$ cat src/rtl/sb_alloc_ctrl.sv
// Store-buffer allocation controller: in-order SB IDs for rename, commit/drain tracking, flush.
// Optional macro SB_ALLOC_BYPASS_EN lets a same-cycle drain free an entry for allocation.
module sb_alloc_ctrl #(
  parameter int unsigned SB_DEPTH     = 16,
  parameter int unsigned SB_IDX_WIDTH = $clog2(SB_DEPTH),
  parameter int unsigned CNT_WIDTH    = SB_IDX_WIDTH + 1
) (
  input  logic                         clk_i,
  input  logic                         rst_i,
  input  logic [3:0]                   alloc_req_i,
  input  logic                         alloc_fire_i,
  output logic                         alloc_ready_o,
  output logic [3:0][SB_IDX_WIDTH-1:0] alloc_id_o,
  input  logic [3:0]                   commit_store_i,
  output logic                         drain_valid_o,
  output logic [SB_IDX_WIDTH-1:0]      drain_id_o,
  input  logic                         drain_ready_i,
  input  logic                         flush_i,
  output logic [CNT_WIDTH-1:0]         used_cnt_o,
  output logic [CNT_WIDTH-1:0]         cmt_cnt_o
);

  localparam int unsigned FreeWidth = CNT_WIDTH + 1;

  logic [SB_IDX_WIDTH-1:0] head_q, head_d;
  logic [SB_IDX_WIDTH-1:0] cmt_q, cmt_d;
  logic [SB_IDX_WIDTH-1:0] tail_q, tail_d;
  logic [CNT_WIDTH-1:0]    used_q, used_d;
  logic [CNT_WIDTH-1:0]    cmt_cnt_q, cmt_cnt_d;

  logic [2:0]              n_req;
  logic [2:0]              n_cmt;
  logic [2:0]              alloc_n;
  logic [2:0]              lane_ofs;
  logic                    drain_fire;
  logic                    alloc_take;
  logic [FreeWidth-1:0]    free_cnt;

  function automatic logic [2:0] popcnt4(input logic [3:0] v);
    popcnt4 = {2'b00, v[0]} + {2'b00, v[1]} + {2'b00, v[2]} + {2'b00, v[3]};
  endfunction

  assign n_req = popcnt4(alloc_req_i);
  assign n_cmt = popcnt4(commit_store_i);

  // Requesting lanes get consecutive IDs from tail, oldest lane first; idle lanes read 0.
  always_comb begin
    lane_ofs = 3'd0;
    for (int i = 0; i < 4; i++) begin
      alloc_id_o[i] = '0;
      if (alloc_req_i[i]) begin
        alloc_id_o[i] = tail_q + SB_IDX_WIDTH'(lane_ofs);
        lane_ofs      = lane_ofs + 3'd1;
      end
    end
  end

  assign drain_valid_o = (cmt_cnt_q != '0);
  assign drain_fire    = drain_valid_o && drain_ready_i;
  assign drain_id_o    = head_q;
  assign used_cnt_o    = used_q;
  assign cmt_cnt_o     = cmt_cnt_q;

`ifdef SB_ALLOC_BYPASS_EN
  assign free_cnt = FreeWidth'(SB_DEPTH) - FreeWidth'(used_q) + FreeWidth'(drain_fire);
`else
  // Registered occupancy only: keeps drain_ready_i off the alloc_ready_o path.
  assign free_cnt = FreeWidth'(SB_DEPTH) - FreeWidth'(used_q);
`endif

  assign alloc_ready_o = (free_cnt >= FreeWidth'(n_req));
  assign alloc_take    = alloc_fire_i && alloc_ready_o && !flush_i;
  assign alloc_n       = alloc_take ? n_req : 3'd0;

  always_comb begin
    head_d    = head_q + SB_IDX_WIDTH'(drain_fire);
    cmt_d     = cmt_q + SB_IDX_WIDTH'(n_cmt);
    cmt_cnt_d = cmt_cnt_q + CNT_WIDTH'(n_cmt) - CNT_WIDTH'(drain_fire);
    tail_d    = tail_q + SB_IDX_WIDTH'(alloc_n);
    used_d    = used_q + CNT_WIDTH'(alloc_n) - CNT_WIDTH'(drain_fire);
    if (flush_i) begin
      // Same-cycle commits are older than the flush and survive; speculative tail is cut back.
      tail_d = cmt_d;
      used_d = cmt_cnt_d;
    end
  end

  always_ff @(posedge clk_i) begin
    if (rst_i) begin
      head_q    <= '0;
      cmt_q     <= '0;
      tail_q    <= '0;
      used_q    <= '0;
      cmt_cnt_q <= '0;
    end else begin
      head_q    <= head_d;
      cmt_q     <= cmt_d;
      tail_q    <= tail_d;
      used_q    <= used_d;
      cmt_cnt_q <= cmt_cnt_d;
    end
  end

  // Rename may only fire a group that fits; commits never outrun allocated entries.
  a_fire_ready : assert property (@(posedge clk_i) disable iff (rst_i)
    alloc_fire_i |-> alloc_ready_o);
  a_commit_bound : assert property (@(posedge clk_i) disable iff (rst_i)
    CNT_WIDTH'(n_cmt) <= (used_q - cmt_cnt_q));

endmodule

$ cat config.mk
export PLATFORM = asap7
export DESIGN_NAME = sb_alloc_ctrl
export DESIGN_NICKNAME = d
export VERILOG_FILES = /design/src/rtl/sb_alloc_ctrl.sv
export SDC_FILE = /design/constraint.sdc
export NUM_CORES = 1
export LEC_CHECK = 0
export BUFFER_PORTS_ARGS = -buffer_cell BUFx2_ASAP7_75t_R
export CORE_MARGIN = 2.5
export CORE_UTILIZATION = 40
export CORNER = BC
export DETAILED_ROUTE_END_ITERATION = 8
export GPL_ROUTABILITY_DRIVEN = 0
export SETUP_SLACK_MARGIN = 50.0
export SLEW_MARGIN = 20
export SYNTH_ARGS = -nofsm -noshare
export SYNTH_HDL_FRONTEND = slang
export SYNTH_SLANG_ARGS = --single-unit
$ cat constraint.sdc
# times in ps, capacitances in fF
create_clock -name clk_i -period 1119 [get_ports clk_i]
set_input_delay 279.75 -clock clk_i [delete_from_list [all_inputs] [get_ports clk_i]]
set_output_delay 279.75 -clock clk_i [all_outputs]
set_load 0.5 [all_outputs]
$ cat asap7_excerpts/config.mk
# Some lines of asap7/config.mk
# The design's config.mk overrides what is set with ?=.
export DONT_USE_CELLS          = *x1p*_ASAP7* *xp*_ASAP7*
export DONT_USE_CELLS          += SDF* ICG*
export IO_PLACER_H             ?= M4
export IO_PLACER_V             ?= M5
export MIN_ROUTING_LAYER       ?= M2
export MIN_CLK_ROUTING_LAYER   ?= M4
export MAX_ROUTING_LAYER       ?= M7
$ cat asap7_excerpts/tech.lef
# Some lines of asap7/lef/asap7_tech_1x_201209.lef
LAYER M2
  TYPE ROUTING ;
  DIRECTION HORIZONTAL ;
  WIDTH 0.018 ;
  PITCH 0.045 0.036 ;
END M2
LAYER M3
  TYPE ROUTING ;
  DIRECTION VERTICAL ;
  PITCH 0.036 ;
  WIDTH 0.018 ;
END M3
LAYER M4
  TYPE ROUTING ;
  DIRECTION HORIZONTAL ;
  PITCH 0.048 ;
  WIDTH 0.024 ;
END M4
LAYER M5
  TYPE ROUTING ;
  DIRECTION VERTICAL ;
  PITCH 0.048 ;
  WIDTH 0.024 ;
END M5
LAYER M6
  TYPE ROUTING ;
  DIRECTION HORIZONTAL ;
  PITCH 0.064 ;
  WIDTH 0.032 ;
END M6
LAYER M7
  TYPE ROUTING ;
  DIRECTION VERTICAL ;
  PITCH 0.064 ;
  WIDTH 0.032 ;
  TYPE ROUTING ;
  DIRECTION VERTICAL ;
END M7
# Some lines of asap7/lef/asap7sc7p5t_28_R_1x_220121a.lef
SITE asap7sc7p5t
  CLASS CORE ;
  SIZE 0.054 BY 0.270 ;
END asap7sc7p5t
$ cat asap7_excerpts/setRC.tcl
# Some lines of asap7/setRC.tcl
# kohm/um and fF/um, for estimates until the routed wires are extracted.
set_layer_rc -layer M2 -resistance 4.62311E-02 -capacitance 1.84542E-01
set_layer_rc -layer M3 -resistance 3.63251E-02 -capacitance 1.53955E-01
set_layer_rc -layer M4 -resistance 2.03083E-02 -capacitance 1.89434E-01
set_layer_rc -layer M5 -resistance 1.93005E-02 -capacitance 1.71593E-01
set_layer_rc -layer M6 -resistance 1.18619E-02 -capacitance 1.76146E-01
set_layer_rc -layer M7 -resistance 1.25311E-02 -capacitance 1.47030E-01
set_wire_rc -signal -resistance 3.23151E-02 -capacitance 1.73323E-01
set_wire_rc -clock -resistance 5.13971E-02 -capacitance 1.44549E-01
$ cat asap7_excerpts/cells.lib
/* Parts of the Liberty data used for synthesis and timing (excerpt, values as in the source).
   Cells: for some kinds of gate, the type with the most instances after synthesis of run 1. Some
   cells of the worst setup path after layout of run 1 are included. Delay tables are given for some
   arcs of that path, cut to the rows and columns near its slews and loads. Of an arc's conditions,
   only those that set its delay on the path are kept. Further tables are examples, with their first
   few index points only. All files have the units and conditions of the first. Other cells,
   attributes and tables are omitted. */
/* asap7/lib/NLDM/asap7sc7p5t_INVBUF_RVT_FF_nldm_220122.lib.gz */
library (asap7sc7p5t_INVBUF_RVT_FF_nldm_211120) {
  delay_model : table_lookup;
  capacitive_load_unit (1,ff);
  leakage_power_unit : "1pW";
  time_unit : "1ps";
  voltage_unit : "1V";
  nom_temperature : 0;
  nom_voltage : 0.77;
  operating_conditions (PVT_0P77V_0C) {
    process : 1;
    temperature : 0;
    voltage : 0.77;
  }
  lu_table_template (delay_template_7x7_x1) {
    variable_1 : input_net_transition;
    variable_2 : total_output_net_capacitance;
  }
  cell (BUFx2_ASAP7_75t_R) {
    area : 0.0729;
    pin (Y) {
      direction : output;
      function : "A";
      timing () {
        related_pin : "A";
        timing_sense : positive_unate;
        timing_type : combinational;
        cell_rise (delay_template_7x7_x1) {
          index_1 ("5, 10");
          index_2 ("1.44, 2.88, 5.76, 11.52, 23.04");
          values ( \
            "12.833, 15.1458, 19.2469, 27.0069, 42.2618", \
            "14.375, 16.6819, 20.7855, 28.5441, 43.7948" \
          );
        }
      }
    }
    pin (A) {
      direction : input;
      capacitance : 0.577042;
      rise_capacitance : 0.577042;
      fall_capacitance : 0.576706;
    }
  }
  cell (INVx1_ASAP7_75t_R) {
    area : 0.04374;
    leakage_power () {
      value : 32.6162;
    }
    pin (Y) {
      direction : output;
      function : "!A";
      timing () {
        related_pin : "A";
        timing_sense : negative_unate;
        timing_type : combinational;
        cell_fall (delay_template_7x7_x1) {
          index_1 ("20, 40");
          index_2 ("2.88, 5.76, 11.52");
          values ( \
            "14.3589, 21.2492, 34.4354", \
            "18.6943, 27.2499, 40.9069" \
          );
        }
      }
    }
    pin (A) {
      direction : input;
      capacitance : 0.683716;
      rise_capacitance : 0.683678;
      fall_capacitance : 0.683716;
    }
  }
}
/* asap7/lib/NLDM/asap7sc7p5t_OA_RVT_FF_nldm_211120.lib.gz */
library (asap7sc7p5t_OA_RVT_FF_nldm_211120) {
  lu_table_template (delay_template_7x7_x1) {
    variable_1 : input_net_transition;
    variable_2 : total_output_net_capacitance;
  }
  cell (OA211x2_ASAP7_75t_R) {
    area : 0.11664;
    pin (Y) {
      direction : output;
      function : "(A1 * B * C) + (A2 * B * C)";
      timing () {
        related_pin : "A2";
        timing_sense : positive_unate;
        timing_type : combinational;
        cell_fall (delay_template_7x7_x1) {
          index_1 ("5, 10");
          index_2 ("1.44, 2.88");
          values ( \
            "22.2619, 25.0591", \
            "23.5575, 26.3436" \
          );
        }
      }
    }
    pin (A1) {
      direction : input;
      capacitance : 0.541166;
      rise_capacitance : 0.536639;
      fall_capacitance : 0.541166;
    }
    pin (A2) {
      direction : input;
      capacitance : 0.570419;
      rise_capacitance : 0.570067;
      fall_capacitance : 0.570419;
    }
    pin (B) {
      direction : input;
      capacitance : 0.437017;
      rise_capacitance : 0.437017;
      fall_capacitance : 0.430291;
    }
    pin (C) {
      direction : input;
      capacitance : 0.447261;
      rise_capacitance : 0.447261;
      fall_capacitance : 0.439142;
    }
  }
}
/* asap7/lib/NLDM/asap7sc7p5t_SIMPLE_RVT_FF_nldm_211120.lib.gz */
library (asap7sc7p5t_SIMPLE_RVT_FF_nldm_250407) {
  lu_table_template (delay_template_7x7) {
    variable_1 : input_net_transition;
    variable_2 : total_output_net_capacitance;
  }
  cell (AND2x2_ASAP7_75t_R) {
    area : 0.08748;
    pin (Y) {
      direction : output;
      function : "(A * B)";
      timing () {
        related_pin : "A";
        timing_sense : positive_unate;
        timing_type : combinational;
        cell_fall (delay_template_7x7) {
          index_1 ("80, 160, 320");
          index_2 ("1.44, 2.88, 5.76, 11.52");
          values ( \
            "32.54, 35.0937, 39.1746, 46.3279", \
            "43.3031, 46.1448, 50.5439, 57.8752", \
            "59.4116, 62.6412, 67.507, 75.2738" \
          );
        }
      }
    }
    pin (A) {
      direction : input;
      capacitance : 0.565527;
      rise_capacitance : 0.565527;
      fall_capacitance : 0.554236;
    }
    pin (B) {
      direction : input;
      capacitance : 0.577011;
      rise_capacitance : 0.576139;
      fall_capacitance : 0.577011;
    }
  }
  cell (AND3x2_ASAP7_75t_R) {
    area : 0.10206;
    pin (Y) {
      direction : output;
      function : "(A * B * C)";
      timing () {
        related_pin : "B";
        timing_sense : positive_unate;
        timing_type : combinational;
        cell_fall (delay_template_7x7) {
          index_1 ("5, 10");
          index_2 ("5.76, 11.52");
          values ( \
            "18.342, 25.2005", \
            "20.0577, 26.9254" \
          );
        }
      }
    }
    pin (A) {
      direction : input;
      capacitance : 0.654126;
      rise_capacitance : 0.653265;
      fall_capacitance : 0.654126;
    }
    pin (B) {
      direction : input;
      capacitance : 0.612335;
      rise_capacitance : 0.612335;
      fall_capacitance : 0.60135;
    }
    pin (C) {
      direction : input;
      capacitance : 0.645518;
      rise_capacitance : 0.645518;
      fall_capacitance : 0.633676;
    }
  }
  cell (FAx1_ASAP7_75t_R) {
    area : 0.20412;
    pin (CON) {
      direction : output;
      function : "(!A * !B) + (!A * !CI) + (!B * !CI)";
      timing () {
        related_pin : "A";
        timing_sense : negative_unate;
        timing_type : combinational;
        when : "(B * !CI)";
        cell_rise (delay_template_7x7) {
          index_1 ("10, 20, 40, 80");
          index_2 ("5.76, 11.52, 23.04");
          values ( \
            "41.5799, 71.2777, 130.575", \
            "44.1122, 73.8166, 133.172", \
            "48.9465, 78.7115, 138.073", \
            "58.1938, 88.3049, 147.743" \
          );
        }
      }
    }
    pin (SN) {
      direction : output;
      function : "(A * B * !CI) + (A * !B * CI) + (!A * B * CI) + (!A * !B * !CI)";
      timing () {
        related_pin : "CON";
        timing_sense : negative_unate;
        timing_type : combinational_fall;
        when : "(A * B * !CI)";
        cell_fall (delay_template_7x7) {
          index_1 ("40, 80, 160");
          index_2 ("2.88, 5.76, 11.52");
          values ( \
            "24.2401, 34.3816, 52.4539", \
            "31.1232, 44.5893, 65.3944", \
            "39.5553, 57.6479, 85.2604" \
          );
        }
      }
    }
    pin (A) {
      direction : input;
      capacitance : 2.04328;
      rise_capacitance : 2.04328;
      fall_capacitance : 2.0414;
    }
    pin (B) {
      direction : input;
      capacitance : 2.24198;
      rise_capacitance : 2.23871;
      fall_capacitance : 2.24198;
    }
    pin (CI) {
      direction : input;
      capacitance : 1.65129;
      rise_capacitance : 1.64904;
      fall_capacitance : 1.65129;
    }
  }
  cell (XNOR2x2_ASAP7_75t_R) {
    area : 0.16038;
    cell_leakage_power : 154.365;
    leakage_power () {
      value : 154.365;
    }
    pin (Y) {
      direction : output;
      function : "(A * B) + (!A * !B)";
    }
    pin (A) {
      direction : input;
      capacitance : 1.08224;
      rise_capacitance : 1.07583;
      fall_capacitance : 1.08224;
    }
    pin (B) {
      direction : input;
      capacitance : 1.01434;
      rise_capacitance : 1.01434;
      fall_capacitance : 0.918217;
    }
  }
}
/* asap7/lib/NLDM/asap7sc7p5t_SEQ_RVT_FF_nldm_220123.lib */
library (asap7sc7p5t_SEQ_RVT_FF_nldm_220123) {
  power_lut_template (passive_power_template_7x1) {
    variable_1 : input_transition_time;
  }
  cell (DFFHQNx1_ASAP7_75t_R) {
    area : 0.2916;
    leakage_power () {
      value : 150.698;
    }
    pin (QN) {
      direction : output;
      function : "IQN";
    }
    pin (CLK) {
      direction : input;
      capacitance : 0.52201;
      rise_capacitance : 0.517449;
      fall_capacitance : 0.52201;
      internal_power () {
        when : "(!D * !QN)";
        fall_power (passive_power_template_7x1) {
          index_1 ("5, 10, 20");
          values ( \
            "0.729938, 0.724046, 0.718802" \
          );
        }
      }
    }
    pin (D) {
      direction : input;
      capacitance : 0.62135;
      rise_capacitance : 0.62135;
      fall_capacitance : 0.619256;
    }
    ff (IQN,IQNN) {
      clocked_on : "CLK";
      next_state : "!D";
    }
  }
}
After elaboration in Yosys (flattened, before gate mapping)
Cells that the tools add are included.
{"block": "word_totals", "reg_bits": 22, "latchBits": 0, "ram_bits": 0, "rom_bits": 0, "input_bits": 13, "out_inout_bits": 32, "elab_cells": 40, "mem_count": 0}
{"block": "classes", "add_sub_neg": 19, "mul": 0, "div_mod_pow": 0, "order_cmp": 1, "n_eq_ne": 0, "shift": 0, "mux": 10, "bitwise_logic": 0, "n_reduce_logical": 5}
{"cell": "adder 4 x 3 -> 4 bit", "count": 5}
{"cell": "2-to-1 mux 4 bit", "count": 5}
{"cell": "adder 5 x 3 -> 5 bit", "count": 2}
{"cell": "subtractor 5 x 1 -> 5 bit", "count": 2}
{"cell": "2-to-1 mux 3 bit", "count": 3}
{"cell": "adder 2 x 1 -> 3 bit", "count": 2}
{"cell": "adder 3 x 1 -> 3 bit", "count": 2}
{"cell": "adder 3 x 1 -> 3 bit, second input constant", "count": 2}
{"cell": ">= comparator 6 x 3 -> 1 bit", "count": 1}
{"cell": "subtractor 5 x 5 -> 6 bit, first input constant", "count": 1}
{"cell": "2-to-1 mux 5 bit", "count": 1}
{"cell": "nonzero test 5 bit", "count": 1}
{"cell": "adder 1 x 1 -> 2 bit", "count": 2}
{"cell": "adder 4 x 1 -> 4 bit", "count": 1}
{"cell": "logical AND 1 bit", "count": 3}
{"cell": "logical NOT 1 bit", "count": 1}
{"cell": "2-to-1 mux 1 bit", "count": 1}

Logic depth before layout (Yosys ltp)
Gate-level depths: netlist of run 1.
{"block": "logic_depth", "word_depth": 10, "mapped_depth": 17, "mapped_depth_nobuf": 15}

Worst setup path after synthesis of run 1
OpenSTA, ideal clock, no wires.
{"block": "synth_path", "path_kind": "input -> output", "from": "input alloc_req_i[0]", "to": "output alloc_ready_o", "arrival_time_ps": 484.8, "required_time_ps": 839.2, "setup_slack_ps": 354.5, "path_stages": 8, "n_path_buf": 1, "cell_sequence": "BUFx2 -> INVx1 -> FAx1 -> AND2x2 -> MAJx2 -> OA211x2 -> AND3x2 -> INVx3"}
{"block": "synth_between", "elab_chain_cells": 4}
{"item": "start: declaration", "line_no": "10", "source": "input logic [3:0] alloc_req_i,"}
{"item": "adder 1 x 1 -> 2 bit", "line_no": "40", "source": "popcnt4 = {2'b00, v[0]} + {2'b00, v[1]} + {2'b00, v[2]} + {2'b00, v[3]};"}
{"item": "adder 2 x 1 -> 3 bit", "line_no": "40"}
{"item": "adder 3 x 1 -> 3 bit", "line_no": "40"}
{"item": ">= comparator 6 x 3 -> 1 bit", "line_no": "71", "source": "assign alloc_ready_o = (free_cnt >= FreeWidth'(n_req));"}
{"item": "end: declaration", "line_no": "12", "source": "output logic alloc_ready_o,"}
Every way passes these cells.

Worst setup path after layout of run 1
Same ends and word-level chain as after synthesis.

The excerpt's cells in the synthesized netlist of run 1
{"cell": "INVx1", "count": 32, "total_area_um2": 1.400}
{"cell": "XNOR2x2", "count": 23, "total_area_um2": 3.689}
{"cell": "DFFHQNx1", "count": 22, "total_area_um2": 6.415}
{"cell": "AND2x2", "count": 16, "total_area_um2": 1.400}
{"cell": "FAx1", "count": 12, "total_area_um2": 2.449}
{"cell": "OA211x2", "count": 8, "total_area_um2": 0.933}
{"cell": "BUFx2", "count": 8, "total_area_um2": 0.583}
{"cell": "AND3x2", "count": 1, "total_area_um2": 0.102}
{"cell": "other types (24)", "count": 108, "total_area_um2": 10.950}
{"cell": "total", "count": 230, "total_area_um2": 27.921}

Slew, load and delay along the final worst setup path of run 1
Extracted parasitics: loads include the wires, and delays are computed at the effective capacitance, not at the whole load.
{"block": "layout_path_start", "path_kind": "input -> output", "port_arrival_ps": 279.8}
{"cell": "BUFx2", "pins": "A->Y", "edge_in_out": "rise->rise", "wire_delay_in_ps": 0.1, "input_slew_ps": 0.2, "load_fF": 7.16, "arc_delay_ps": 19.2}
{"cell": "INVx1", "pins": "A->Y", "edge_in_out": "rise->fall", "wire_delay_in_ps": 0.9, "input_slew_ps": 25.3, "load_fF": 5.37, "arc_delay_ps": 21.6}
{"cell": "FAx1", "pins": "A->CON", "edge_in_out": "fall->rise", "wire_delay_in_ps": 0.4, "input_slew_ps": 32.0, "load_fF": 6.68, "arc_delay_ps": 51.5}
{"cell": "FAx1", "pins": "CON->SN", "edge_in_out": "rise->fall", "wire_delay_in_ps": 0.0, "input_slew_ps": 93.2, "load_fF": 4.08, "arc_delay_ps": 38.3}
{"cell": "AND2x2", "pins": "A->Y", "edge_in_out": "fall->fall", "wire_delay_in_ps": 0.4, "input_slew_ps": 83.6, "load_fF": 2.89, "arc_delay_ps": 35.5}
{"cell": "MAJx2", "pins": "C->Y", "edge_in_out": "fall->fall", "wire_delay_in_ps": 0.1, "input_slew_ps": 13.1, "load_fF": 0.72, "arc_delay_ps": 20.3}
{"cell": "OA211x2", "pins": "A2->Y", "edge_in_out": "fall->fall", "wire_delay_in_ps": 0.1, "input_slew_ps": 8.5, "load_fF": 0.69, "arc_delay_ps": 21.7}
{"cell": "AND3x2", "pins": "B->Y", "edge_in_out": "fall->fall", "wire_delay_in_ps": 0.1, "input_slew_ps": 9.2, "load_fF": 6.59, "arc_delay_ps": 20.6}
{"cell": "INVx3", "pins": "A->Y", "edge_in_out": "fall->rise", "wire_delay_in_ps": 0.2, "input_slew_ps": 19.9, "load_fF": 1.39, "arc_delay_ps": 7.1}
{"cell": "BUFx2", "pins": "A->Y", "edge_in_out": "rise->rise", "wire_delay_in_ps": 0.0, "input_slew_ps": 8.0, "load_fF": 0.84, "arc_delay_ps": 12.8}
{"block": "layout_path_end", "arrival_time_ps": 530.7, "required_time_ps": 839.2, "setup_slack_ps": 308.5}

==> results, run 1 <==
- The setup TNS is 0 ps.
- The critical path is of the in -> out type.
- The startpoint type of the worst setup path is an input port.
- The starting density of the core is 41.5%.
- Data on the critical path arrives at its endpoint at 531 ps.
- The worst register-to-register path begins at used_cnt_o[1].
- The switching power total is 0.0915 mW.
- Entering global routing, the biggest net connects 15 pins.
- At the pin with the least slew margin, the transition time is 93.2 ps.
- The worst clock skew is 2.98 ps.
- The slowest library cell on the worst path is FAx1_ASAP7_75t_R.
- The number of max-cap violations is 0.
- The worst-path maximum fanout is 8.
- In the detailed route, the total length drawn on M3 is 236 µm.
- Synthesis handed over a netlist of 230 instances.
- Summed over all instances, the cell type with the most area after synthesis is DFFHQNx1_ASAP7_75t_R.
- Setup violations remaining at the end of the flow were counted as 0.
- The simple-gate portion of the synthesized area is 26.5%.
- The number of rows in the core area is 30.
- The wire length of the first global-routing pass is 886 µm.
- The largest single stage delay on the critical path is 90 ps.
- The highest layer touched by signal routing is M5.
- TritonCTS created 3 clock buffers.
- The number of vias in the routed layout is 1884.
- Cells with a size suffix above 1 make up 46.0% of the layout.
- The final-stage net count is 292.
- The buffers inserted during post-CTS setup optimization is 0.
- The area of the die is 178 µm².
- The later pin in the worst-skew pair is clocked with a latency of 36 ps.
- Summing the areas of all fa, ha and maj instances in the mapped netlist gives 10.2% of the synthesized area.
- The number of placed instances, taps included, is 322.
- The synthesized netlist occupies a cell area of 27.9 µm².
- The flip-flop and latch count after synthesis is 22.
- The switching share of total power is 39.5%.
- Summing internal, switching and leakage power gives 0.231 mW.
- The cell that appears most often on the critical path is BUFx2_ASAP7_75t_R.
- The floorplan die width is 13.4 µm.
- The detailed-route DRC error count is 0.
- For this design the ratio of total power to cell area is 7220 nW/µm².
- The routed length per placed instance is 1.65 µm.
- In this run the mean area of a mapped cell was 0.121 µm².
- After detailed routing, the total wire length is 537 µm.
- The post-route M2 wirelength is 223 µm.
- Fill cells in the final layout number 361.
- The quantity of I/O buffers inserted on ports is 44.
- The internal power consumption is 0.140 mW.
- The minimum clock period is 810 ps.
- The reg-to-reg setup timing slack is 758 ps.
- The endpoint of the most critical register-to-register path is used_cnt_o[4].
- Clock tree synthesis found a total of 22 sinks.
- The run finished with clean final reports.
- The share of power burned in combinational logic is 67.8%.
- The cts-stage hold buffer count is 0.
- The synthesized net count is 255.
- The leakage power is 21.2 nW.
- The synthesized netlist devotes 12.5% of its cell area to compound gates.
- The area share of the largest cell type after synthesis is 23.0%.
- The worst hold path was traced through 2 stages.
- The cell sitting at the root of the clock tree is a BUFx2_ASAP7_75t_R.
- The hold violation total from the final report is 0.
- The worst register-to-register path has a depth of 13.
- The primary flip-flop cell chosen by synthesis mapping is DFFHQNx1_ASAP7_75t_R.
- The first detailed-routing pass took 2 iterations.
- In the post-synthesis netlist, the biggest area contributors are DFFHQNx1_ASAP7_75t_R 23%, XNOR2x2_ASAP7_75t_R 13%, FAx1_ASAP7_75t_R 8.8%, NOR2x1_ASAP7_75t_R 5.6%, AND2x2_ASAP7_75t_R 5.0%.
- For this run, the register share of the synthesized area comes to 23.0%.
- Measured on the finished design, the core utilization comes to 47.6%.
- In this run the count of I/O pins placed on the die edge is 45.
- After Yosys synthesis, XOR and XNOR cells account for 18.0% of the synthesized area.
- The global router's overall resource usage is 3.72%.
- The post-route non-filler standard cell count is 325.
- The end point of the most critical hold path is drain_id_o[3].
- The post-CTS clock slew at the launch and capture registers of the worst setup and hold paths is 28 ps.
- The count of yosys warnings during synthesis is 1.
- The vias per cell is 5.80.
- The count of buffering cells on the critical path with inverters included is 4.
- Once detail routing completed, the nets flagged for antenna violations numbered 0.
- The number of buffers on the longest clock path is 2.
- The count of final max-slew check failures came to 0.
- The fraction of synthesis flops using an asynchronous set or reset pin is 0%.
- The share of power burned in registers is 26.7%.
- The region available for standard cell placement spans 67.4 µm².
- The cell class contributing the biggest share of worst-path delay is adder cells.
- The detailed placement HPWL is 464 µm.
- The antenna cell count is 0.
- Synthesis instantiated 32 different standard cells from the library.
- The length of routed M4 wiring is 56 µm.
- The critical path goes through BUFx2 > INVx1 > FAx1 > AND2x2 > MAJx2 > OA211x2 > AND3x2 > INVx3 > BUFx2.
- The dominant combinational cell family by area after synthesis is simple AND/OR/NAND/NOR gates.
- The type of the worst min-delay path is reg -> reg.
- The die span in y is 13.4 µm.
- For the worst setup path, the data required time is 839 ps.
- The maximum frequency from static timing analysis is 1230 MHz.
- Gates resized during post-CTS repair numbered 0.
- After global routing the overflow that remains totals 0.
- The first routing iteration left 36 violations.
- TritonCTS built the clock tree.
- Compared with the post-synthesis result, the final layout area differs by 14.8%.
- Of the total power, the clock network draws 5.5%.
- The worst voltage drop across the vdd grid is 1.47 mV.
- The element type at the critical path end is a primary output.
- The remaining max-slew budget at the tightest pin is 70.9%.
- The fraction of the cycle the final worst path needs is 72.4%.
- The launch point of the worst hold path is drain_id_o[3].
- The number of global-route vias before repair came to 1843.
- Setup repair after global routing left no endpoint under its margin.
- The maximum level of the CTS H-tree is 1.
-- Yosys cell counts (4+ instances only) --
master,count
AO21x1_ASAP7_75t_R,6
XNOR2x2_ASAP7_75t_R,23
BUFx2_ASAP7_75t_R,8
INVx2_ASAP7_75t_R,4
XOR2x2_ASAP7_75t_R,5
FAx1_ASAP7_75t_R,12
AND2x2_ASAP7_75t_R,16
OA211x2_ASAP7_75t_R,8
INVx1_ASAP7_75t_R,32
OA21x2_ASAP7_75t_R,7
OR3x1_ASAP7_75t_R,12
OAI21x1_ASAP7_75t_R,6
NOR2x1_ASAP7_75t_R,18
DFFHQNx1_ASAP7_75t_R,22
NAND2x1_ASAP7_75t_R,14
AND3x1_ASAP7_75t_R,10
-- registers in the layout, summed over array words and instances (netlist names) --
register and count:
cmt_cnt_o 5, used_cnt_o 5, cmt_q 4, drain_id_o 4
tail_q 4
-- per-layer routing --
metal	GRT usage, %	vias up
M4	2.04	24
M1	-	765
M3	6.64	92
M5	0.995	0
M6	0	0
M2	8.48	1003
M7	0	-
-- power groups by stage --
| stage | Sequential (mW) | Clock (mW) | Combinational, mW |
|---|---|---|---|
| floorplan | 0.0569 | 0 | 0.144 |
| global placement | 0.0632 | 0 | 0.158 |
| detailed placement | 0.0631 | 0 | 0.158 |
| CTS | 0.0618 | 0.0129 | 0.159 |
| global route | 0.0627 | 0.0138 | 0.166 |
| finish | 0.0617 | 0.0127 | 0.157 |
-- worst max path at each step --
stage	startpoint	endpoint	slack, ps	cells past startpoint
2_1_floorplan	alloc_req_i[0]	alloc_ready_o	354	8
3_3_place_gp	alloc_req_i[0]	alloc_ready_o	316	9
3_5_place_dp	alloc_req_i[0]	alloc_ready_o	311	9
4_1_cts	alloc_req_i[0]	alloc_ready_o	310	9
5_1_grt	alloc_req_i[0]	alloc_ready_o	298	9
6_report	alloc_req_i[0]	alloc_ready_o	309	9
-- final cells by class --
class	instances	area, µm²	share of cell area (%)
flip-flops and latches	22	6.42	20.0
repair buffers	44	3.21	10.0
inverters	37	1.71	5.32
well taps	60	1.75	5.46
multi-input cells	159	18.7	58.5
clock buffers	3	0.219	0.682
-- placed cells by master, fill, tap and decap left out, types with 2 or more instances in the layout --
cell type and n:
NOR2x1_ASAP7_75t_R 18, AO21x1_ASAP7_75t_R 6, INVx2_ASAP7_75t_R 4, NAND2x1_ASAP7_75t_R 14, BUFx2_ASAP7_75t_R 47, FAx1_ASAP7_75t_R 12, OR2x2_ASAP7_75t_R 3, XNOR2x2_ASAP7_75t_R 23
OA211x2_ASAP7_75t_R 8, AND3x1_ASAP7_75t_R 10, AND2x2_ASAP7_75t_R 16, OAI21x1_ASAP7_75t_R 6, OR5x1_ASAP7_75t_R 3, OA21x2_ASAP7_75t_R 7, MAJx2_ASAP7_75t_R 3, AOI21x1_ASAP7_75t_R 2
OR3x1_ASAP7_75t_R 12, XNOR2x1_ASAP7_75t_R 3, XOR2x2_ASAP7_75t_R 5, DFFHQNx1_ASAP7_75t_R 22, INVx1_ASAP7_75t_R 32
-- worst min-delay path, stage by stage (launching register included) --
cell,delay [ps]
DFFHQNx1_ASAP7_75t_R,44
OAI21x1_ASAP7_75t_R,7
AND3x1_ASAP7_75t_R,12
-- kinds of logic (layout without fill, tap and decap cells) --
logic type	after synthesis	after routing
simple gates	82	82
buf+inv	49	84
compound gates	31	31
xor+xnor	31	31
flops	22	22
fa+ha+maj	15	15
-- through the flow --
stage | worst slack, ps | hold WS, ps | cell area, µm²
floorplan | 354 | 46.3 | 27.9
global placement | 316 | 47.9 | 31.8
detailed placement | 311 | 48.7 | 31.8
CTS | 310 | 49.6 | 32.0
global route | 298 | 51.9 | 32.0
finish | 309 | 49.3 | 32.0
(Power assumes the default switching activity.)
==> run 2: changes to the inputs <==
- clock period: 1119 -> 780 ps (I/O delays scaled with it)
==> run 2 against run 1 <==
Net effect:
- clock skew is 0.094 ps lower
- total power is 45% higher
- first-iteration DRC count is 22% lower
- sequential power up 43%
- non-clock buffer count did not move
- global-route usage hardly changed
- wire length shrank 1.5%
- via count shrank 1.1%
- critical path type unchanged
- highest routed layer unchanged
==> results, run 2 (synthesis results as in run 1) <==
- Status: completed (unchanged).
- The final global-route overflow total was 0 (unchanged).
- The post-CTS clock slew at the launch and capture registers of the worst setup and hold paths is 28 ps (about the same).
- The power density normalized to cell area is 10400 nW/µm² (was 7220 nW/µm²).
- The slew at the pin with the worst max-slew slack is 91.8 ps (was 93.2 ps).
- The detailed placement HPWL is 447 µm (was 464 µm).
- The worst-path maximum fanout was 8 (unchanged).
- The commonest non-fill, non-tap cell in the layout is BUFx2_ASAP7_75t_R (unchanged).
- The M3 routing resource usage after global routing came to 5.89% (was 6.64%).
- The type of the worst min-delay path is reg -> reg (unchanged).
- The floorplan die width came to 13.4 µm (unchanged).
- The minimum clock period is 639 ps.
- The instance count after placement with tap cells included is 322 (unchanged).
- The number of cells upsized or downsized after cts came to 0 (unchanged).
- The worst voltage drop across the vdd grid is 1.94 mV (was 1.47 mV).
- The clock tree from TritonCTS is done (unchanged).
- The wire length of the first global-routing pass is 873 µm (was 886 µm).
- The M2 global-route usage is 8.69% (was 8.48%).
- The detailed-route DRC error count is 0 (unchanged).
- The global router's overall resource usage is 3.68% (was 3.72%).
- The end point of the most critical hold path is drain_id_o[3] (unchanged).
- The number of vias in the routed layout was 1864 (was 1884).
- The violation count after the first detailed-route iteration is 28 (was 36).
- The number of buffers on the longest clock path was 2 (unchanged).
- The number of fill cells in the layout was 362 (was 361).
- The root buffer cell is BUFx2_ASAP7_75t_R (unchanged).
- The layout overhead on the synthesized area is 15.2% (was 14.8%).
- The detailed-routing iteration count for the pre-antenna-repair pass is 4 (was 2).
- The count of final max-slew check failures is 0 (unchanged).
- The cts-stage hold buffer count was 0 (unchanged).
- The vias per cell was 5.72 (was 5.80).
- The proportion of layout cells with a drive suffix above 1 is 46.2% (was 46.0%).
- The element type at the critical path end is a primary output (unchanged).
- The count of buffering cells on the critical path with inverters included is 4 (unchanged).
- The internal power consumption is 0.204 mW (was 0.140 mW).
- The core box area is 67.4 µm² (unchanged).
- The die span in y is 13.4 µm (unchanged).
- The required time of the worst setup path is 585 ps (was 839 ps).
- The hold violation total from the final report was 0 (unchanged).
- The critical setup path kind is in -> out (unchanged).
- Most used cells in the layout excluding fill and tap cells: 47 x BUFx2_ASAP7_75t_R, 32 x INVx1_ASAP7_75t_R, 23 x XNOR2x2_ASAP7_75t_R, 22 x DFFHQNx1_ASAP7_75t_R, 18 x NOR2x1_ASAP7_75t_R (unchanged).
- The switching power total is 0.131 mW (was 0.0915 mW).
- The switching share of total power came to 39.2% (was 39.5%).
- The leakage power is 21.3 nW (was 21.2 nW).
- The highest cell delay on the worst timing path came to 88 ps (was 90 ps).
- The relative contribution of the clock network to total power is 6.6% (was 5.5%).
- The length of routed M4 wiring is 61 µm (was 56 µm).
- The final-stage net count is 292 (unchanged).
- The worst-skew pair later-pin latency came to 36 ps (about the same).
- The number of global-route vias before repair is 1782 (was 1843).
- The total routed wirelength is 529 µm (was 537 µm).
- The remaining max-slew budget at the tightest pin is 71.3% (was 70.9%).
- The setup TNS is 0 ps (unchanged).
- The number of rows in the core area was 30 (unchanged).
- The worst path arrival time was 444 ps (was 531 ps).
- The slowest library cell on the worst path is FAx1_ASAP7_75t_R (unchanged).
- The M4 track demand over resource is 2.33% (was 2.04%).
- The number of primary I/O pins is 45 (unchanged).
- The number of max-cap violations is 0 (unchanged).
- The routed length on M3 came to 209 µm (was 236 µm).
- The number of sinks driven by the clock tree was 22 (unchanged).
- The worst clock skew was 2.89 ps (was 2.98 ps).
- The reg-to-reg setup timing slack is 421 ps (was 758 ps).
- The cell class contributing the biggest share of worst-path delay is adder cells (unchanged).
- The count of endpoints failing setup in the final report is 0 (unchanged).
- The share of power burned in combinational logic is 67.0% (was 67.8%).
- The fraction of the cycle the final worst path needs is 81.9%.
- The worst hold path depth is 2 (unchanged).
- The quantity of I/O buffers inserted on ports is 44 (unchanged).
- The startpoint type of the worst setup path is an input port (unchanged).
- The maximum level of the CTS H-tree is 1 (unchanged).
- The area of the die was 178 µm² (unchanged).
- The routed length per placed instance is 1.62 µm (was 1.65 µm).
- RSZ-0062 raised after global routing: no (unchanged).
- The highest-utilization routing layer at the global route stage is M2 (unchanged).
- The maximum number of pins on one net before global-route repair is 15 (unchanged).
- The buffers inserted during post-CTS setup optimization is 0 (unchanged).
- The post-route non-filler standard cell count is 326 (was 325).
- The share of power burned in registers was 26.4% (was 26.7%).
- The post-route M2 wirelength is 231 µm (was 223 µm).
- The most repeated library cell on the critical path was BUFx2_ASAP7_75t_R (unchanged).
- The startpoint of the lowest-slack register-to-register path is used_cnt_o[1] (unchanged).
- Static timing analysis puts the maximum clock frequency at 1560 MHz.
- The antenna cell count is 0 (unchanged).
- The endpoint of the most critical register-to-register path is used_cnt_o[4] (unchanged).
- The launch point of the worst hold path is drain_id_o[3] (unchanged).
- The starting density of the core is 41.5% (unchanged).
- Cells along the critical path: BUFx2 > INVx1 > FAx1 > AND2x2 > MAJx2 > OA211x2 > AND3x2 > INVx3 > BUFx2 (unchanged).
- The path depth of the worst reg2reg path is 13 (unchanged).
- The remaining number of nets flagged by the antenna check after routing came to 0 (unchanged).
- The total clock buffers created by CTS is 3 (unchanged).
-- run 2: cell types whose count changed in the layout (fill, tap and decap cells not counted) --
cell | previous run | this run
BUFx4f_ASAP7_75t_R | 0 | 1
-- run 2: power by group through the flow --
stage                     combinational [mW]  sequential, mW  clock (mW)
after floorplan                        0.206          0.0816           0
after global placement                 0.226          0.0906           0
after detailed placement               0.226          0.0904           0
after CTS                              0.227          0.0885      0.0226
after global routing                   0.237          0.0900      0.0239
final                                  0.224          0.0885      0.0220
-- run 2: per-stage QoR --
stage	power (mW)	util, %	cell area [µm²]	setup slack [ps]	hold WS (ps)
final	0.335	47.7	32.2	141	49.3
after floorplan	0.288	-	27.9	184	46.3
after CTS	0.338	47.7	32.2	141	49.6
after detailed placement	0.317	47.3	31.8	141	48.5
after global routing	0.351	47.7	32.2	129	51.6
after global placement	0.317	47.3	31.8	146	47.8
-- run 2: cell type report --
cell class	count	area, µm²	share of cell area (%)
Clock buffer	4	0.335	1.04
Tap cell	60	1.75	5.44
Inverter	37	1.71	5.30
Multi-Input combinational cell	159	18.7	58.3
Timing Repair Buffer	44	3.21	9.97
Sequential cell	22	6.42	19.9
-- run 2: routing by layer --
metal,vias to the layer above,share of wire (%)
M1,769,-
M2,977,44
M3,93,40
M4,25,12
M5,0,5.1
M6,0,0
M7,-,0
-- run 2: worst min-delay path: cells and delay by family, from the launching register on --
kind / cells / cell delay [ps]
AOI/OAI and AO/OA: 1 / 7
DFF: 1 / 44
and+or+nand+nor: 1 / 12
-- run 2: how the worst max path moves through the flow --
stage               endpoint           start  cells past startpoint  slack, ps
2_1_floorplan  used_cnt_o[4]  alloc_req_i[0]                     16        184
3_3_place_gp   alloc_ready_o  alloc_req_i[0]                      9        146
3_5_place_dp   alloc_ready_o  alloc_req_i[0]                      9        141
4_1_cts        alloc_ready_o  alloc_req_i[0]                      9        141
5_1_grt        alloc_ready_o  alloc_req_i[0]                      9        129
6_report       alloc_ready_o  alloc_req_i[0]                      9        141
==> run 3: changes to the inputs <==
- clock period: 780 -> 530 ps (I/O delays scaled with it)
==> run 3 against run 2 <==
Net effect:
- clock power rose by 47%
- sequential power rose by 47%
- critical path depth rose by 8
- register-to-register slack got worse by 250 ps
- flip-flop and latch count did not move
- total power rose by 49%
- cell count rose by 1.5%
==> results, run 3 (synthesis results as in run 1) <==
- The detailed-routing iteration count for the pre-antenna-repair pass is 3 (was 4).
- The post-route worst hold slack is 48.8 ps (was 49.3 ps).
- The number of vias in the routed layout is 1857 (was 1864).
- The count of final max-slew check failures is 0 (unchanged).
- The share of power burned in combinational logic is 67.4% (was 67.0%).
- The starting density of the core is 41.5% (unchanged).
- The worst clock skew is 2.86 ps (was 2.89 ps).
- The routed length per placed instance is 1.64 µm (was 1.62 µm).
- The critical setup path kind is in -> reg (was in -> out).
- The final-stage net count is 297 (was 292).
- The worst voltage drop across the vdd grid is 2.69 mV (was 1.94 mV).
- The detailed-route DRC error count was 0 (unchanged).
- The switching power total is 0.195 mW (was 0.131 mW).
- The count of endpoints failing setup in the final report was 0 (unchanged).
- Most used cells in the layout excluding fill and tap cells: 47 x BUFx2_ASAP7_75t_R, 31 x INVx1_ASAP7_75t_R, 23 x XNOR2x2_ASAP7_75t_R, 22 x DFFHQNx1_ASAP7_75t_R, 18 x NOR2x1_ASAP7_75t_R (was 47 x BUFx2_ASAP7_75t_R, 32 x INVx1_ASAP7_75t_R, 23 x XNOR2x2_ASAP7_75t_R, 22 x DFFHQNx1_ASAP7_75t_R, 18 x NOR2x1_ASAP7_75t_R).
- The area of the die came to 178 µm² (unchanged).
- The commonest non-fill, non-tap cell in the layout was BUFx2_ASAP7_75t_R (unchanged).
- The layout overhead on the synthesized area is 17.6% (was 15.2%).
- The number of sinks driven by the clock tree was 22 (unchanged).
- The global router's overall resource usage was 3.71% (was 3.68%).
- The slew at the pin with the worst max-slew slack is 71.9 ps (was 91.8 ps).
- The relative contribution of the clock network to total power is 6.5% (was 6.6%).
- The number of rows in the core area is 30 (unchanged).
- RSZ-0062 raised after global routing: no (unchanged).
- The instance count after placement with tap cells included is 325 (was 322).
- The number of global-route vias before repair is 1727 (was 1782).
- The vias per cell is 5.61 (was 5.72).
- The worst-path maximum fanout is 7 (was 8).
- The worst setup timing slack at the placement stage came to -8.46 ps (was 141 ps).
- The minimum clock period is 466 ps.
- The post-route M2 wirelength was 232 µm (was 231 µm).
- The total routed wirelength is 542 µm (was 529 µm).
- The length of routed M4 wiring is 57 µm (was 61 µm).
- The leakage power was 21.8 nW (was 21.3 nW).
- The proportion of layout cells with a drive suffix above 1 was 47.6% (was 46.2%).
- The clock tree from TritonCTS is done (unchanged).
- The core box area was 67.4 µm² (unchanged).
- The worst path arrival time was 494 ps (was 444 ps).
- The switching share of total power came to 39.1% (was 39.2%).
- The number of max-cap violations is 0 (unchanged).
- The worst setup slack after layout came to 63.6 ps (was 141 ps).
- The total clock buffers created by CTS is 3 (unchanged).
- The quantity of I/O buffers inserted on ports was 44 (unchanged).
- The remaining max-slew budget at the tightest pin was 77.5% (was 71.3%).
- The die span in y is 13.4 µm (unchanged).
- The remaining number of nets flagged by the antenna check after routing is 0 (unchanged).
- Status: completed (unchanged).
- The internal power consumption is 0.303 mW (was 0.204 mW).
- The cts-stage hold buffer count is 0 (unchanged).
- The reg-to-reg setup timing slack is 172 ps (was 421 ps).
- The maximum frequency from static timing analysis is 2140 MHz.
- The required time of the worst setup path is 558 ps (was 585 ps).
- The post-CTS clock slew at the launch and capture registers of the worst setup and hold paths was 28 ps (about the same).
- The floorplan die width came to 13.4 µm (unchanged).
- The wire length of the first global-routing pass is 874 µm (was 873 µm).
- The number of cells upsized or downsized after cts is 0 (unchanged).
- The root buffer cell is BUFx2_ASAP7_75t_R (unchanged).
- The violation count after the first detailed-route iteration was 56 (was 28).
- The number of primary I/O pins is 45 (unchanged).
- The element type at the critical path end is a register (was primary output).
- The power density normalized to cell area is 15200 nW/µm² (was 10400 nW/µm²).
- The maximum number of pins on one net before global-route repair was 15 (unchanged).
- The detailed placement HPWL is 456 µm (was 447 µm).
- The number of buffers on the longest clock path is 2 (unchanged).
- The post-route non-filler standard cell count is 331 (was 326).
- The routed length on M3 came to 230 µm (was 209 µm).
- The hold violation total from the final report is 0 (unchanged).
- The final global-route overflow total was 0 (unchanged).
- The startpoint type of the worst setup path is an input port (unchanged).
- Dividing the final minimum period by the clock period gives 88.0%.
- The worst-skew pair later-pin latency is 36 ps (about the same).
- The maximum level of the CTS H-tree came to 1 (unchanged).
- The share of power burned in registers is 26.1% (was 26.4%).
- The type of the worst min-delay path was reg -> reg (unchanged).
- The antenna cell count is 0 (unchanged).
run 3: changes by cell type in the layout (fill, tap and decap cells not counted):
cell / previous run / this run
AND3x2_ASAP7_75t_R: 1 / 0
AND3x4_ASAP7_75t_R: 0 / 1
INVx1_ASAP7_75t_R: 32 / 31
BUFx6f_ASAP7_75t_R: 0 / 1
BUFx3_ASAP7_75t_R: 0 / 4
INVx6_ASAP7_75t_R: 0 / 1
run 3: cell type report:
class / instances / area, µm²
sequential: 22 / 6.42
timing repair buffer: 49 / 3.70
tap: 60 / 1.75
fill: 386 / 34.5
multi-input combinational: 159 / 18.9
inverter: 37 / 1.78
clock buffer: 4 / 0.335
run 3: per-layer routing:
layer / part of all wire (%) / global-route usage, % / up-vias
M7: 0 / 0 / -
M6: 0 / 0 / 0
M2: 43 / 8.57 / 986
M1: - / - / 777
M5: 4.1 / 1.13 / 0
M3: 42 / 6.31 / 74
M4: 11 / 2.17 / 20
run 3: power by group through the flow:
stage                     sequential [mW]  combinational (mW)  clock (mW)
after global placement              0.133               0.336           0
final                               0.130               0.336      0.0323
after global routing                0.132               0.354      0.0345
after detailed placement            0.133               0.337           0
after floorplan                     0.120               0.306           0
after CTS                           0.130               0.340      0.0331
run 3: path summary, 6_finish.rpt:
check	from	end	cells past startpoint
worst max register to register	used_cnt_o[1]	used_cnt_o[4]	13
worst max-delay path	alloc_req_i[3]	used_cnt_o[4]	17
worst min-delay path	drain_id_o[3]	drain_id_o[3]	2
worst min register to register	drain_id_o[3]	drain_id_o[3]	2
run 3: stage by stage:
stage | utilization [%] | total power, mW | instance area [µm²] | setup TNS, ps
finish | 48.7 | 0.498 | 32.8 | 0
global route | 48.7 | 0.521 | 32.8 | 0
CTS | 48.7 | 0.503 | 32.8 | 0
detailed placement | 47.9 | 0.470 | 32.3 | -8.46
global placement | 47.9 | 0.469 | 32.3 | -4.79
floorplan | - | 0.426 | 28.3 | 0
run 3: timing repair:
item                                    in CTS  in global routing
pin swaps                                    1                  1
endpoints found under the setup margin       4                  1
setup buffers                                2                  0
run 3: critical path, stage by stage:
cell,delay [ps]
BUFx2_ASAP7_75t_R,12
INVx1_ASAP7_75t_R,14
FAx1_ASAP7_75t_R,42
BUFx3_ASAP7_75t_R,19
OA21x2_ASAP7_75t_R,17
OR3x1_ASAP7_75t_R,19
OA211x2_ASAP7_75t_R,26
AND3x4_ASAP7_75t_R,22
OR3x2_ASAP7_75t_R,32
XNOR2x1_ASAP7_75t_R,23
NOR2x1_ASAP7_75t_R,14
FAx1_ASAP7_75t_R,22
OR5x1_ASAP7_75t_R,32
OA21x2_ASAP7_75t_R,17
OA21x2_ASAP7_75t_R,19
NAND2x1_ASAP7_75t_R,8
AND4x1_ASAP7_75t_R,22
